### src/rtl/dmem_arbiter.sv
// ----------------------------------------------------------------------------
// dmem_arbiter
// Two-master arbiter in front of a single-port data memory.
//
// Ownership is tracked by a small registered FSM (IDLE / OWN0 / OWN1). Each
// cycle the current owner keeps its request high, it completes one access.
// Everything going to memory is a combinational mux of the owner state and the
// owning master's inputs, so an owned cycle costs no extra latency.
//
// Fairness:
//   - A tie from IDLE goes to the master that did not own last.
//   - While both masters request, the owner is granted at most HOLD_MAX
//     consecutive cycles before ownership moves to the waiting master.
//
// Ports:
//   clk, reset                 clock, asynchronous active-high reset
//   m<i>_req                   master request, held until m<i>_ready
//   m<i>_wr_en                 1 = store, 0 = load
//   m<i>_addr, m<i>_wdata      byte address and store data
//   m<i>_storeType/_loadType   width codes, passed straight through
//   m<i>_ready                 access performed this cycle
//   m<i>_rdata                 load data, zero unless m<i>_ready
//   mem_*                      data memory interface (mem_rdata is comb.)
// ----------------------------------------------------------------------------
module dmem_arbiter #(
    parameter int HOLD_MAX = 8
) (
    input  logic        clk,
    input  logic        reset,

    input  logic        m0_req,
    input  logic        m0_wr_en,
    input  logic [31:0] m0_addr,
    input  logic [31:0] m0_wdata,
    input  logic [1:0]  m0_storeType,
    input  logic [2:0]  m0_loadType,
    output logic        m0_ready,
    output logic [31:0] m0_rdata,

    input  logic        m1_req,
    input  logic        m1_wr_en,
    input  logic [31:0] m1_addr,
    input  logic [31:0] m1_wdata,
    input  logic [1:0]  m1_storeType,
    input  logic [2:0]  m1_loadType,
    output logic        m1_ready,
    output logic [31:0] m1_rdata,

    output logic        mem_wr_en,
    output logic [31:0] mem_addr,
    output logic [31:0] mem_wdata,
    output logic [1:0]  mem_storeType,
    output logic [2:0]  mem_loadType,
    input  logic [31:0] mem_rdata
);

    localparam int CNT_W = $clog2(HOLD_MAX) + 1;
    localparam logic [CNT_W-1:0] HOLD_LAST = CNT_W'(HOLD_MAX - 1);

    typedef enum logic [1:0] {
        IDLE = 2'd0,
        OWN0 = 2'd1,
        OWN1 = 2'd2
    } ownerState_t;

    ownerState_t      ownerState;
    logic             lastOwner;
    logic [CNT_W-1:0] holdCount;

    logic grant0;
    logic grant1;

    // Reset also gates the grants directly so a store in flight is dropped
    // the instant reset rises, not only once the state flops have cleared.
    assign grant0 = !reset && (ownerState == OWN0) && m0_req;
    assign grant1 = !reset && (ownerState == OWN1) && m1_req;

    always_comb begin
        mem_wr_en     = 1'b0;
        mem_addr      = '0;
        mem_wdata     = '0;
        mem_storeType = '0;
        mem_loadType  = '0;
        if (grant0) begin
            mem_wr_en     = m0_wr_en;
            mem_addr      = m0_addr;
            mem_wdata     = m0_wdata;
            mem_storeType = m0_storeType;
            mem_loadType  = m0_loadType;
        end else if (grant1) begin
            mem_wr_en     = m1_wr_en;
            mem_addr      = m1_addr;
            mem_wdata     = m1_wdata;
            mem_storeType = m1_storeType;
            mem_loadType  = m1_loadType;
        end
    end

    assign m0_ready = grant0;
    assign m1_ready = grant1;
    assign m0_rdata = grant0 ? mem_rdata : '0;
    assign m1_rdata = grant1 ? mem_rdata : '0;

    // lastOwner resets to 1 so master 0 wins the first tie after reset.
    // holdCount only advances while the other master is actually waiting and
    // clears on every ownership change, so it never passes HOLD_LAST.
    always_ff @(posedge clk or posedge reset) begin
        if (reset) begin
            ownerState <= IDLE;
            lastOwner  <= 1'b1;
            holdCount  <= '0;
        end else begin
            case (ownerState)
                IDLE: begin
                    holdCount <= '0;
                    if (m0_req && m1_req) begin
                        if (lastOwner) begin
                            ownerState <= OWN0;
                            lastOwner  <= 1'b0;
                        end else begin
                            ownerState <= OWN1;
                            lastOwner  <= 1'b1;
                        end
                    end else if (m0_req) begin
                        ownerState <= OWN0;
                        lastOwner  <= 1'b0;
                    end else if (m1_req) begin
                        ownerState <= OWN1;
                        lastOwner  <= 1'b1;
                    end
                end
                OWN0: begin
                    if (!m0_req) begin
                        holdCount <= '0;
                        if (m1_req) begin
                            ownerState <= OWN1;
                            lastOwner  <= 1'b1;
                        end else begin
                            ownerState <= IDLE;
                        end
                    end else if (m1_req) begin
                        if (holdCount == HOLD_LAST) begin
                            ownerState <= OWN1;
                            lastOwner  <= 1'b1;
                            holdCount  <= '0;
                        end else begin
                            holdCount <= holdCount + 1'b1;
                        end
                    end
                end
                OWN1: begin
                    if (!m1_req) begin
                        holdCount <= '0;
                        if (m0_req) begin
                            ownerState <= OWN0;
                            lastOwner  <= 1'b0;
                        end else begin
                            ownerState <= IDLE;
                        end
                    end else if (m0_req) begin
                        if (holdCount == HOLD_LAST) begin
                            ownerState <= OWN0;
                            lastOwner  <= 1'b0;
                            holdCount  <= '0;
                        end else begin
                            holdCount <= holdCount + 1'b1;
                        end
                    end
                end
                default: begin
                    ownerState <= IDLE;
                    holdCount  <= '0;
                end
            endcase
        end
    end

endmodule

### config.mk
export PLATFORM = asap7
export DESIGN_NAME = dmem_arbiter
export DESIGN_NICKNAME = d
export VERILOG_FILES = /design/src/rtl/dmem_arbiter.sv
export SDC_FILE = /design/constraint.sdc
export NUM_CORES = 1
export LEC_CHECK = 0
export ABC_CLOCK_PERIOD_IN_PS = 748
export BUFFER_PORTS_ARGS = -buffer_cell BUFx2_ASAP7_75t_R
export CAP_MARGIN = 15
export CORE_MARGIN = 1.2
export CORE_UTILIZATION = 38
export CORNER = WC
export CTS_CLUSTER_DIAMETER = 8
export DETAILED_ROUTE_END_ITERATION = 16
export PLACE_DENSITY = 0.89
export SYNTH_ARGS = -nofsm -noshare
export SYNTH_HDL_FRONTEND = slang
export SYNTH_SLANG_ARGS = --single-unit
### constraint.sdc
# times in ps, capacitances in fF
create_clock -name clk -period 748 [get_ports clk]
set_clock_uncertainty 5 [all_clocks]
set_input_delay 187 -clock clk [delete_from_list [all_inputs] [get_ports clk]]
set_output_delay 187 -clock clk [all_outputs]
set_load 10 [all_outputs]
; Word level (Yosys, flattened, before mapping)
; Index checks and enable logic that the tools add are counted.
[word_totals]
ff_bits = 7
out_inout_bits = 136
word_cells = 67
[classes]
n_addsub = 1
eq_ne = 9
muxes = 43
reduce_logical = 11
[op_table]
columns = operator, n
row1 = two-way mux 32 bit, 6
row2 = two-way mux 2 bit, 13
row3 = two-way mux 4 bit, 5
row4 = two-way mux 1 bit, 14
row5 = AND reduction 5 bit, 2
row6 = case mux 4 bit (2 select lines), 1
row7 = two-way mux 3 bit, 2
row8 = inequality test 3 x 2 -> 1 bit (second input constant), 2
row9 = inequality test 3 bit (second input constant), 2
row10 = case mux 2 bit (3 select lines), 1
row11 = logical AND 1 bit, 5
row12 = adder 4 x 1 -> 4 bit (second input constant), 1
row13 = equality test 4 x 3 -> 1 bit (second input constant), 1
row14 = inequality test 4 bit (second input constant), 1
row15 = case mux 1 bit (3 select lines), 1
row16 = nonzero test 3 bit, 1
row17 = equality test 2 x 1 -> 1 bit (second input constant), 1
row18 = equality test 2 bit (second input constant), 1
row19 = logical NOT 2 bit, 1
row20 = inequality test 2 bit (second input constant), 1
row21 = AND reduction 2 bit, 1
row22 = logical NOT 1 bit, 1

; Longest topological paths before layout
; Gate-level depths: netlist (run 1).
[logic_depth]
ltp_word = 5
mapped_depth = 8
ltp_nobuf = 4

; Least setup slack after synthesis (run 1)
; OpenSTA, ideal clock, no wires.
[synth_timing]
kind = input to output
from = input reset
to = output m1_rdata[23]
t_arrival_ps = 471.8
t_required_ps = 556.0
slack_ps = 84.2
cell_stages = 5
path_buffers = 3
path_cell_list = INVx1 -> BUFx2 -> BUFx2 -> BUFx2 -> AND3x1
[synth_via]
elab_chain_len = 4
[synth_rtl]
columns = element, line_no
row1 = start: declaration, 29  ; input logic reset,
row2 = logical NOT 1 bit (no line), --
row3 = logical AND 1 bit (2 in a row), 76  ; assign grant1 = !reset && (ownerState == OWN1) && m1_req;
row4 = two-way mux 32 bit, 102  ; assign m1_rdata = grant1 ? mem_rdata : '0;
row5 = end: declaration, 47  ; output logic [31:0] m1_rdata,
; No other way between the ends.

; Worst setup path in the final report (run 1)
[layout_timing]
from = register ownerState[1]
to = output mem_addr[26]
[layout_via]
elab_chain_len = 5
word_cells_on_any_way = 8
classes_between = 2 x eq/ne / 2 x mux / 4 x reduce/logical
[layout_rtl]
columns = element, line_no
row1 = start: declaration, 66  ; ownerState_t ownerState;
row2 = start signal: assignment, 109  ; ownerState <= IDLE;
row3 = start signal: assignment, 118  ; ownerState <= OWN0;
row4 = start signal: assignment, 121  ; ownerState <= OWN1;
row5 = equality test 2 bit, 76
row6 = logical AND 1 bit (2 in a row), 76
row7 = two-way mux 32 bit, 90  ; end else if (grant1) begin
row8 = two-way mux 32 bit *, 84  ; if (grant0) begin
row9 = end: declaration, 50  ; output logic [31:0] mem_addr,
; Every way passes the cells marked *; elsewhere a longest branch is shown, timed or not.

==> results of run 1 <==
Yosys cell counts:
cell and count:
AND2x2 4, AND2x4 1, AND3x1 68, AND3x4 1, AND4x1 1, AO21x1 7, AO221x1 1, AO32x1 72
AOI21x1 1, BUFx12f 1, BUFx2 32, BUFx3 75, BUFx6f 7, DFFASRHQNx1 7, INVx1 8, INVx3 1
NAND2x1 3, NOR2x1 1, NOR3x1 1, OA211x2 3, OA21x2 4, OAI21x1 2, OR3x1 3, OR4x1 2
TIEHIx1 1, XOR2x2 1
logic make-up after synthesis:
| logic type | after synthesis | share of synthesized area |
|---|---|---|
| AND/OR/NAND/NOR | 85 | 0.246 |
| flip-flops | 7 | 0.0844 |
| XOR/XNOR | 1 | 0.00510 |
| other | 1 | 0.00139 |
| AO/OA/AOI/OAI | 90 | 0.326 |
| buffers and inverters | 124 | 0.337 |
worst register-to-register path, stage by stage (launching register included):
cell and delay, ps:
DFFASRHQNx1 141, INVx3 34, AND3x1 49, BUFx2 98, AO221x1 82, OA211x2 42
layer usage:
metal | up-vias | track usage | wire length, microns
M2 | 2024 | 0.221 | 397
M3 | 496 | 0.206 | 571
M7 | - | 0 | 0
M6 | 0 | 0 | 0
M1 | 1531 | - | -
M5 | 0 | 0.0688 | 145
M4 | 154 | 0.0904 | 270
worst paths after layout:
kind	start	end	slack, ps	cells past startpoint
worst max-delay path	ownerState[1]	mem_addr[26]	30	5
worst min-delay path	holdCount[3]	holdCount[3]	111	2
worst max register to register	ownerState[1]	holdCount[0]	266	5
worst min register to register	holdCount[3]	holdCount[3]	111	2
max in group asynchronous	reset	lastOwner	443	3
min in group asynchronous	reset	holdCount[2]	141	2
registers in the layout, summed over array words and instances, names as in the netlist:
name,cells
holdCount,4
ownerState,2
lastOwner,1
layout make-up:
class,instances,area [sq um],area share
Timing Repair Buffer,316,23.3,0.495
Multi-Input combinational cell,176,18.2,0.385
Sequential cell,7,2.65,0.0563
Tap cell,66,1.92,0.0409
Inverter,9,0.467,0.00991
Tie cell,7,0.306,0.00650
Clock buffer,4,0.292,0.00619
metrics by stage:
stage	area (sq um)	total power, mW	std cells	util	hold slack (ps)
after floorplan	31.7	0.0631	314	-	101
after global placement	46.8	0.0744	581	0.582	109
after detailed placement	46.8	0.0752	581	0.582	113
after CTS	47.1	0.0827	585	0.586	112
after global routing	47.1	0.0853	585	0.586	115
final	47.1	0.0830	585	0.586	111
power by group through the flow:
stage	Sequential, mW	Combinational, mW	Clock, mW
after floorplan	0.00836	0.0547	0
after global placement	0.00930	0.0651	0
after detailed placement	0.00941	0.0658	0
after CTS	0.00928	0.0659	0.00754
after global routing	0.00946	0.0679	0.00797
final	0.00936	0.0661	0.00755
==> flow_metrics.tcl, run 1 <==
set metrics [dict create \
    num_rows 33 \
    synth_top_area_frac 0.267 \
    synth-warning-count 1 \
    post-route-period-util 0.959 \
    startpoint_type "register" \
    slew-limit-headroom 0.422 \
    synth_area_leaders "AO32x1 (27%), BUFx3 (21%), AND3x1 (19%)" \
    cp_cell_sequence "INVx3 -> AND3x1 -> AND2x4 -> AO32x1 -> BUFx2" \
    firstDrtPassIters 4 \
    max_freq_mhz 1390 \
    p_leak_nw 705 \
    drt.antenna.violating_nets 0 \
    worst_pin_slew_ps 185 \
    hold_path_class "reg -> reg" \
    clock_sinks 7 \
    path_max_fanout 71 \
    place_ws_ps 51.5 \
    fp.dieH_microns 11.5 \
    rsz0062_at_grt "false" \
    path_class "reg -> out" \
    ioPinCount 312 \
    required_ps 556 \
    cts_hold_buf 0 \
    synth_area_leader_cell "AO32x1" \
    switching_share 0.567 \
    power_density_nw_per_um2 1760 \
    synth-seq-area-share 0.0844 \
    port_buffers 311 \
    setup_ws_ps 30.3 \
    cts_buffers 3 \
    drive_gt1_frac 0.647 \
    synth_cell_type_count 26 \
    grt_usage 0.118 \
    cts_tree "done" \
    via_per_inst 7.19 \
    cts_max_level 1 \
    path_clk_slew_ps 23 \
    nNetsFinal 696 \
    crit_family "flip-flops" \
    layout_commonest_cell "BUFx2" \
    diodes 0 \
    drtIter0Drc 171 \
    status "finished clean" \
    post_cts_resized 0 \
    maxCapViolCount 0 \
    core_sq_um 80.4 \
    grt_pass1_wl_microns 2050 \
    hpwl_microns 1160 \
    slew_violations 0 \
    crit_buf_inv 2 \
    grt_pass1_vias 3885 \
    hold_violations 0 \
    synthCells 308 \
    critical-path-max-stage-delay_ps 141 \
    end_kind "output port" \
    start_util 0.391 \
    post-cts-setup-buffer-count 0 \
    area_growth_pct 49.7 \
    avgSynthCellArea_sq_um 0.102 \
    routed_wl_microns 1390 \
    p_comb_frac 0.796 \
    overflow 0 \
    tns_ps 0 \
    p_seq_frac 0.113 \
    p_int_mw 0.0352 \
    drc_errors 0 \
    cts.path.max_buffers 2 \
    gp_congestion 0.591 \
    dr_total_vias 4205 \
    die_w_microns 11.5 \
    switchingPower_mw 0.0471 \
    period_needed_ps 718 \
    grt_max_degree 72 \
    vdd_drop_max_v 0.000476 \
    layout_common_cells "BUFx2 (316), AO32x1 (72), AND3x1 (68)" \
    synth_seq_cells 7 \
    finalSetupViolations 0 \
    nFillCells 435 \
    routedWlPerCell_microns 2.37 \
    cts_root_buf "BUFx2" \
    p_clk_frac 0.091 \
    die-area_sq_um 132 \
    insertion_delay_ps 57 \
    slowest_stage "DFFASRHQNx1" \
    cp_data_arrival_time_ps 526 \
    syn-cell-area_sq_um 31.4 \
]
No activity file was read; power rests on OpenSTA's default activity.
==> run 2: changes to the inputs <==
Settings changed: CTS_BUF_LIST from default to BUFx8_ASAP7_75t_R.
==> run 2 against run 1 <==
Net effect:
- register-to-register slack hardly changed
- critical path depth stayed put
- worst setup slack worse by 0.84 ps
- critical path type unchanged
- largest power group unchanged
==> flow_metrics.tcl, run 2 (synthesis results as in run 1) <==
set metrics [dict create \
    maxCapViolCount 0 \
    via_per_inst 7.20 \
    cts.path.max_buffers 2 \
    status "finished clean" \
    rsz0062_at_grt "false" \
    hpwl_microns 1160 \
    start_util 0.391 \
    drtIter0Drc 167 \
    nNetsFinal 696 \
    holdPathEnd "holdCount[3]" \
    cp_data_arrival_time_ps 527 \
    cts_root_buf "BUFx8" \
    largest_reg_flops 4 \
    diodes 0 \
    crit_family "flip-flops" \
    drc_errors 0 \
    post-route-period-util 0.961 \
    vdd_drop_max_v 0.000580 \
    gp_congestion 0.591 \
    layout_common_cells "BUFx2 (312), AO32x1 (72), AND3x1 (68)" \
    path_clk_slew_ps 15 \
    cts_hold_buf 0 \
    fin_cells 585 \
    clock_sinks 7 \
    routed_wl_microns 1400 \
    wl_m2_microns 398 \
    r2r.worst_path.cells 5 \
    r2r_end "holdCount[0]" \
    cts_max_level 1 \
    required_ps 556 \
    post-cts-setup-buffer-count 0 \
    grt_pass1_wl_microns 2070 \
    port_buffers 311 \
    cts_tree "done" \
    slowest_stage "DFFASRHQNx1" \
    slew-limit-headroom 0.429 \
    layout_commonest_cell "BUFx2" \
    grt_pass1_vias 3890 \
    dr_total_vias 4211 \
    hold_depth 2 \
    dp_cells 581 \
    p_leak_nw 712 \
    critical-path-max-stage-delay_ps 138 \
    grt_usage 0.119 \
    end_kind "output port" \
    slew_violations 0 \
    area_growth_pct 50.6 \
    core_sq_um 80.4 \
    wl_m4_microns 277 \
    fp.dieH_microns 11.5 \
    reg2reg_slack_ps 266 \
    power_density_nw_per_um2 1900 \
    hold_path_class "reg -> reg" \
    nFillCells 436 \
    insertion_delay_ps 59 \
    startpoint_type "register" \
    regMostFlops "holdCount" \
    routedWlPerCell_microns 2.39 \
    num_rows 33 \
    hold_violations 0 \
    regArea_sq_um 2.65 \
    overflow 0 \
    reg.largest.list "holdCount x4, ownerState x2, lastOwner x1" \
    ioPinCount 312 \
    drt.antenna.violating_nets 0 \
    tns_ps 0 \
    period_needed_ps 719 \
    wl_m3_microns 572 \
    finalSetupViolations 0 \
    die_w_microns 11.5 \
    die-area_sq_um 132 \
    grt_max_degree 72 \
    firstDrtPassIters 4 \
    post_cts_resized 0 \
    crit_buf_inv 2 \
    drive_gt1_frac 0.645 \
    multi_input_area_sq_um 18.2 \
    max_freq_mhz 1390 \
    reg2reg_from "ownerState[1]" \
    cts_buffers 3 \
    worst_pin_slew_ps 183 \
    path_max_fanout 71 \
    path_class "reg -> out" \
    cp_cell_sequence "INVx3 -> AND3x1 -> AND2x4 -> AO32x1 -> BUFx2" \
    hp-start "holdCount[3]" \
]
-- run 2: cell types whose count changed in the layout (fill, tap and decap cells not counted), sizes merged --
| cell | before | now |
|---|---|---|
| BUF | 320 | 319 |
| INV | 9 | 10 |
-- run 2: stage by stage --
| step | utilization | setup slack (ps) | instance area [sq um] | total power [mW] | hold slack (ps) |
|---|---|---|---|---|---|
| 3_3_place_gp | 0.582 | 57.9 | 46.8 | 0.0744 | 109 |
| 6_report | 0.590 | 29.5 | 47.4 | 0.0901 | 112 |
| 4_1_cts | 0.590 | 47.4 | 47.4 | 0.0899 | 113 |
| 5_1_grt | 0.590 | 16.8 | 47.4 | 0.0926 | 116 |
| 2_1_floorplan | - | 84.2 | 31.7 | 0.0631 | 101 |
| 3_5_place_dp | 0.582 | 51.5 | 46.8 | 0.0752 | 113 |
-- run 2: where the power goes --
group          switching, mW  leakage (nW)  internal (mW)
combinational         0.0417           687         0.0237
sequential           0.00204          14.6        0.00736
clock                0.00380          10.3         0.0108
total                 0.0476           712         0.0418
-- run 2: worst register-to-register path, stage by stage, from the launching register on --
cell and delay (ps):
DFFASRHQNx1 138, INVx3 35, AND3x1 49, BUFx2 100, AO221x1 81, OA211x2 42
-- run 2: worst max-delay path by stage --
stage | startpoint | end | depth (start not counted)
global route | ownerState[1] | mem_addr[18] | 5
finish | ownerState[1] | mem_addr[18] | 5
floorplan | reset | m1_rdata[23] | 5
global placement | m1_req | mem_addr[26] | 5
detailed placement | m1_req | mem_addr[18] | 5
CTS | ownerState[1] | mem_addr[18] | 5
-- run 2: layout make-up --
| type | count | area share |
|---|---|---|
| timing repair buffer | 316 | 0.492 |
| multi-input combinational | 176 | 0.383 |
| sequential | 7 | 0.0560 |
| tap | 66 | 0.0406 |
| clock buffer | 3 | 0.0111 |
| inverter | 9 | 0.00985 |
| tie | 7 | 0.00646 |
| clock inverter | 1 | 0.000923 |
-- run 2: per-layer routing --
metal / vias up / part of all wire / global-route usage
M5: 0 / 0.11 / 0.0688
M4: 150 / 0.20 / 0.0913
M1: 1531 / - / -
M3: 517 / 0.41 / 0.209
M7: - / 0 / 0
M2: 2013 / 0.28 / 0.222
M6: 0 / 0 / 0
==> run 3: changes to the inputs <==
--- a/config.mk
+++ b/config.mk
@@ -10,3 +10,3 @@
 export CAP_MARGIN = 15
-export CORE_MARGIN = 1.2
+export CORE_MARGIN = 1
 export CORE_UTILIZATION = 38
==> constraint.sdc (replaced) <==
# times in ps, capacitances in fF
create_clock -name clk -period 748 [get_ports clk]
set_clock_uncertainty 5 [all_clocks]
set_input_delay 74.8 -clock clk [delete_from_list [all_inputs] [get_ports clk]]
set_output_delay 74.8 -clock clk [all_outputs]
set_load 10 [all_outputs]
==> run 3 against run 2 <==
Net effect:
- sequential share of layout area is essentially flat
- clock power about the same
- worst hold slack got worse by 65 ps
- critical path type unchanged
==> flow_metrics.tcl, run 3 (synthesis results as in run 1) <==
set metrics [dict create \
    vdd_drop_max_v 0.000600 \
    status "finished clean" \
    wl_m4_microns 260 \
    fp.dieH_microns 11.1 \
    required_ps 668 \
    num_rows 33 \
    regArea_sq_um 2.65 \
    hold_violations 0 \
    dp_cells 578 \
    grt_usage 0.118 \
    layout_commonest_cell "BUFx2" \
    insertion_delay_ps 59 \
    r2r.worst_path.cells 4 \
    multi_input_area_sq_um 18.2 \
    cts_max_level 1 \
    critical-path-max-stage-delay_ps 150 \
    post-route-period-util 0.872 \
    routedWlPerCell_microns 2.24 \
    startpoint_type "register" \
    reg.largest.list "holdCount x4, ownerState x2, lastOwner x1" \
    nFillCells 417 \
    crit_buf_inv 2 \
    post_cts_resized 0 \
    cp_cell_sequence "INVx1 -> AND3x4 -> AO32x1 -> BUFx2" \
    wl_m3_microns 539 \
    drt.antenna.violating_nets 0 \
    clock_sinks 7 \
    r2r_end "holdCount[0]" \
    dr_total_vias 4254 \
    slowest_stage "AND3x4" \
    hpwl_microns 1050 \
    drive_gt1_frac 0.643 \
    nNetsFinal 693 \
    rsz0062_at_grt "false" \
    regMostFlops "holdCount" \
    tns_ps 0 \
    start_util 0.391 \
    cts_hold_buf 0 \
    wl_m2_microns 352 \
    diodes 0 \
    hold_ws_ps 47.1 \
    via_per_inst 7.31 \
    crit_family "simple AND/OR/NAND/NOR gates" \
    layout_common_cells "BUFx2 (312), AO32x1 (72), AND3x1 (68)" \
    grt_pass1_wl_microns 1920 \
    die-area_sq_um 123 \
    routed_wl_microns 1310 \
    post-cts-setup-buffer-count 0 \
    largest_reg_flops 4 \
    finalSetupViolations 0 \
    end_kind "output port" \
    cts_buffers 3 \
    slew-limit-headroom 0.125 \
    drc_errors 0 \
    hold_path_class "in -> async" \
    cts_tree "done" \
    fin_cells 582 \
    drtIter0Drc 172 \
    die_w_microns 11.1 \
    reg2reg_from "ownerState[0]" \
    period_needed_ps 652 \
    power_density_nw_per_um2 1910 \
    reg2reg_slack_ps 218 \
    path_class "reg -> out" \
    path_max_fanout 108 \
    path_clk_slew_ps 15 \
    slew_violations 0 \
    grt_max_degree 109 \
    area_growth_pct 49.3 \
    firstDrtPassIters 4 \
    worst_pin_slew_ps 280 \
    max_freq_mhz 1530 \
    maxCapViolCount 0 \
    core_sq_um 80.4 \
    ioPinCount 312 \
    cts.path.max_buffers 2 \
    gp_congestion 0.672 \
    cp_data_arrival_time_ps 572 \
    port_buffers 311 \
    grt_pass1_vias 3941 \
    overflow 0 \
    cts_root_buf "BUFx8" \
    p_leak_nw 699 \
]
run 3: cell count changes in the layout (fill, tap and decap cells not counted), sizes merged:
| cell | previous run | this run |
|---|---|---|
| BUF | 319 | 316 |
run 3: layout make-up:
class                      count  share of cell area
tie                            7             0.00652
tap                           66              0.0410
clock buffer                   3              0.0112
clock inverter                 1            0.000931
multi-input combinational    176               0.387
timing repair buffer         313               0.487
inverter                       9             0.00993
sequential                     7              0.0565
run 3: where the power goes:
group / leakage, nW / total [mW] / internal, mW / switching, mW
clock network: 10.3 / 0.0147 / 0.0108 / 0.00385
logic: 674 / 0.0656 / 0.0233 / 0.0416
registers: 14.6 / 0.00931 / 0.00736 / 0.00193
run 3: routing by layer:
| metal | global-route usage | part of all wire | up-vias |
|---|---|---|---|
| M7 | 0 | 0 | - |
| M6 | 0 | 0 | 0 |
| M5 | 0.0751 | 0.12 | 0 |
| M4 | 0.0811 | 0.20 | 166 |
| M3 | 0.214 | 0.41 | 538 |
| M2 | 0.218 | 0.27 | 2025 |
| M1 | - | - | 1525 |
run 3: metrics by stage:
| stage | worst slack [ps] | cell area (sq um) | total power, mW | util |
|---|---|---|---|---|
| 3_5_place_dp | 198 | 46.4 | 0.0745 | 0.577 |
| 4_1_cts | 126 | 47.0 | 0.0893 | 0.584 |
| 3_3_place_gp | 207 | 46.4 | 0.0737 | 0.577 |
| 6_report | 96.1 | 47.0 | 0.0896 | 0.584 |
| 5_1_grt | 86.2 | 47.0 | 0.0921 | 0.584 |
| 2_1_floorplan | 279 | 31.7 | 0.0631 | - |
run 3: worst max-delay path by stage:
stage	cells after the start	endpoint	slack, ps	start
3_3_place_gp	4	mem_wr_en	207	ownerState[0]
5_1_grt	4	mem_wr_en	86	ownerState[0]
3_5_place_dp	4	mem_wr_en	198	ownerState[0]
6_report	4	mem_wr_en	96	ownerState[0]
2_1_floorplan	6	m0_rdata[10]	279	ownerState[0]
4_1_cts	4	mem_wr_en	126	ownerState[0]
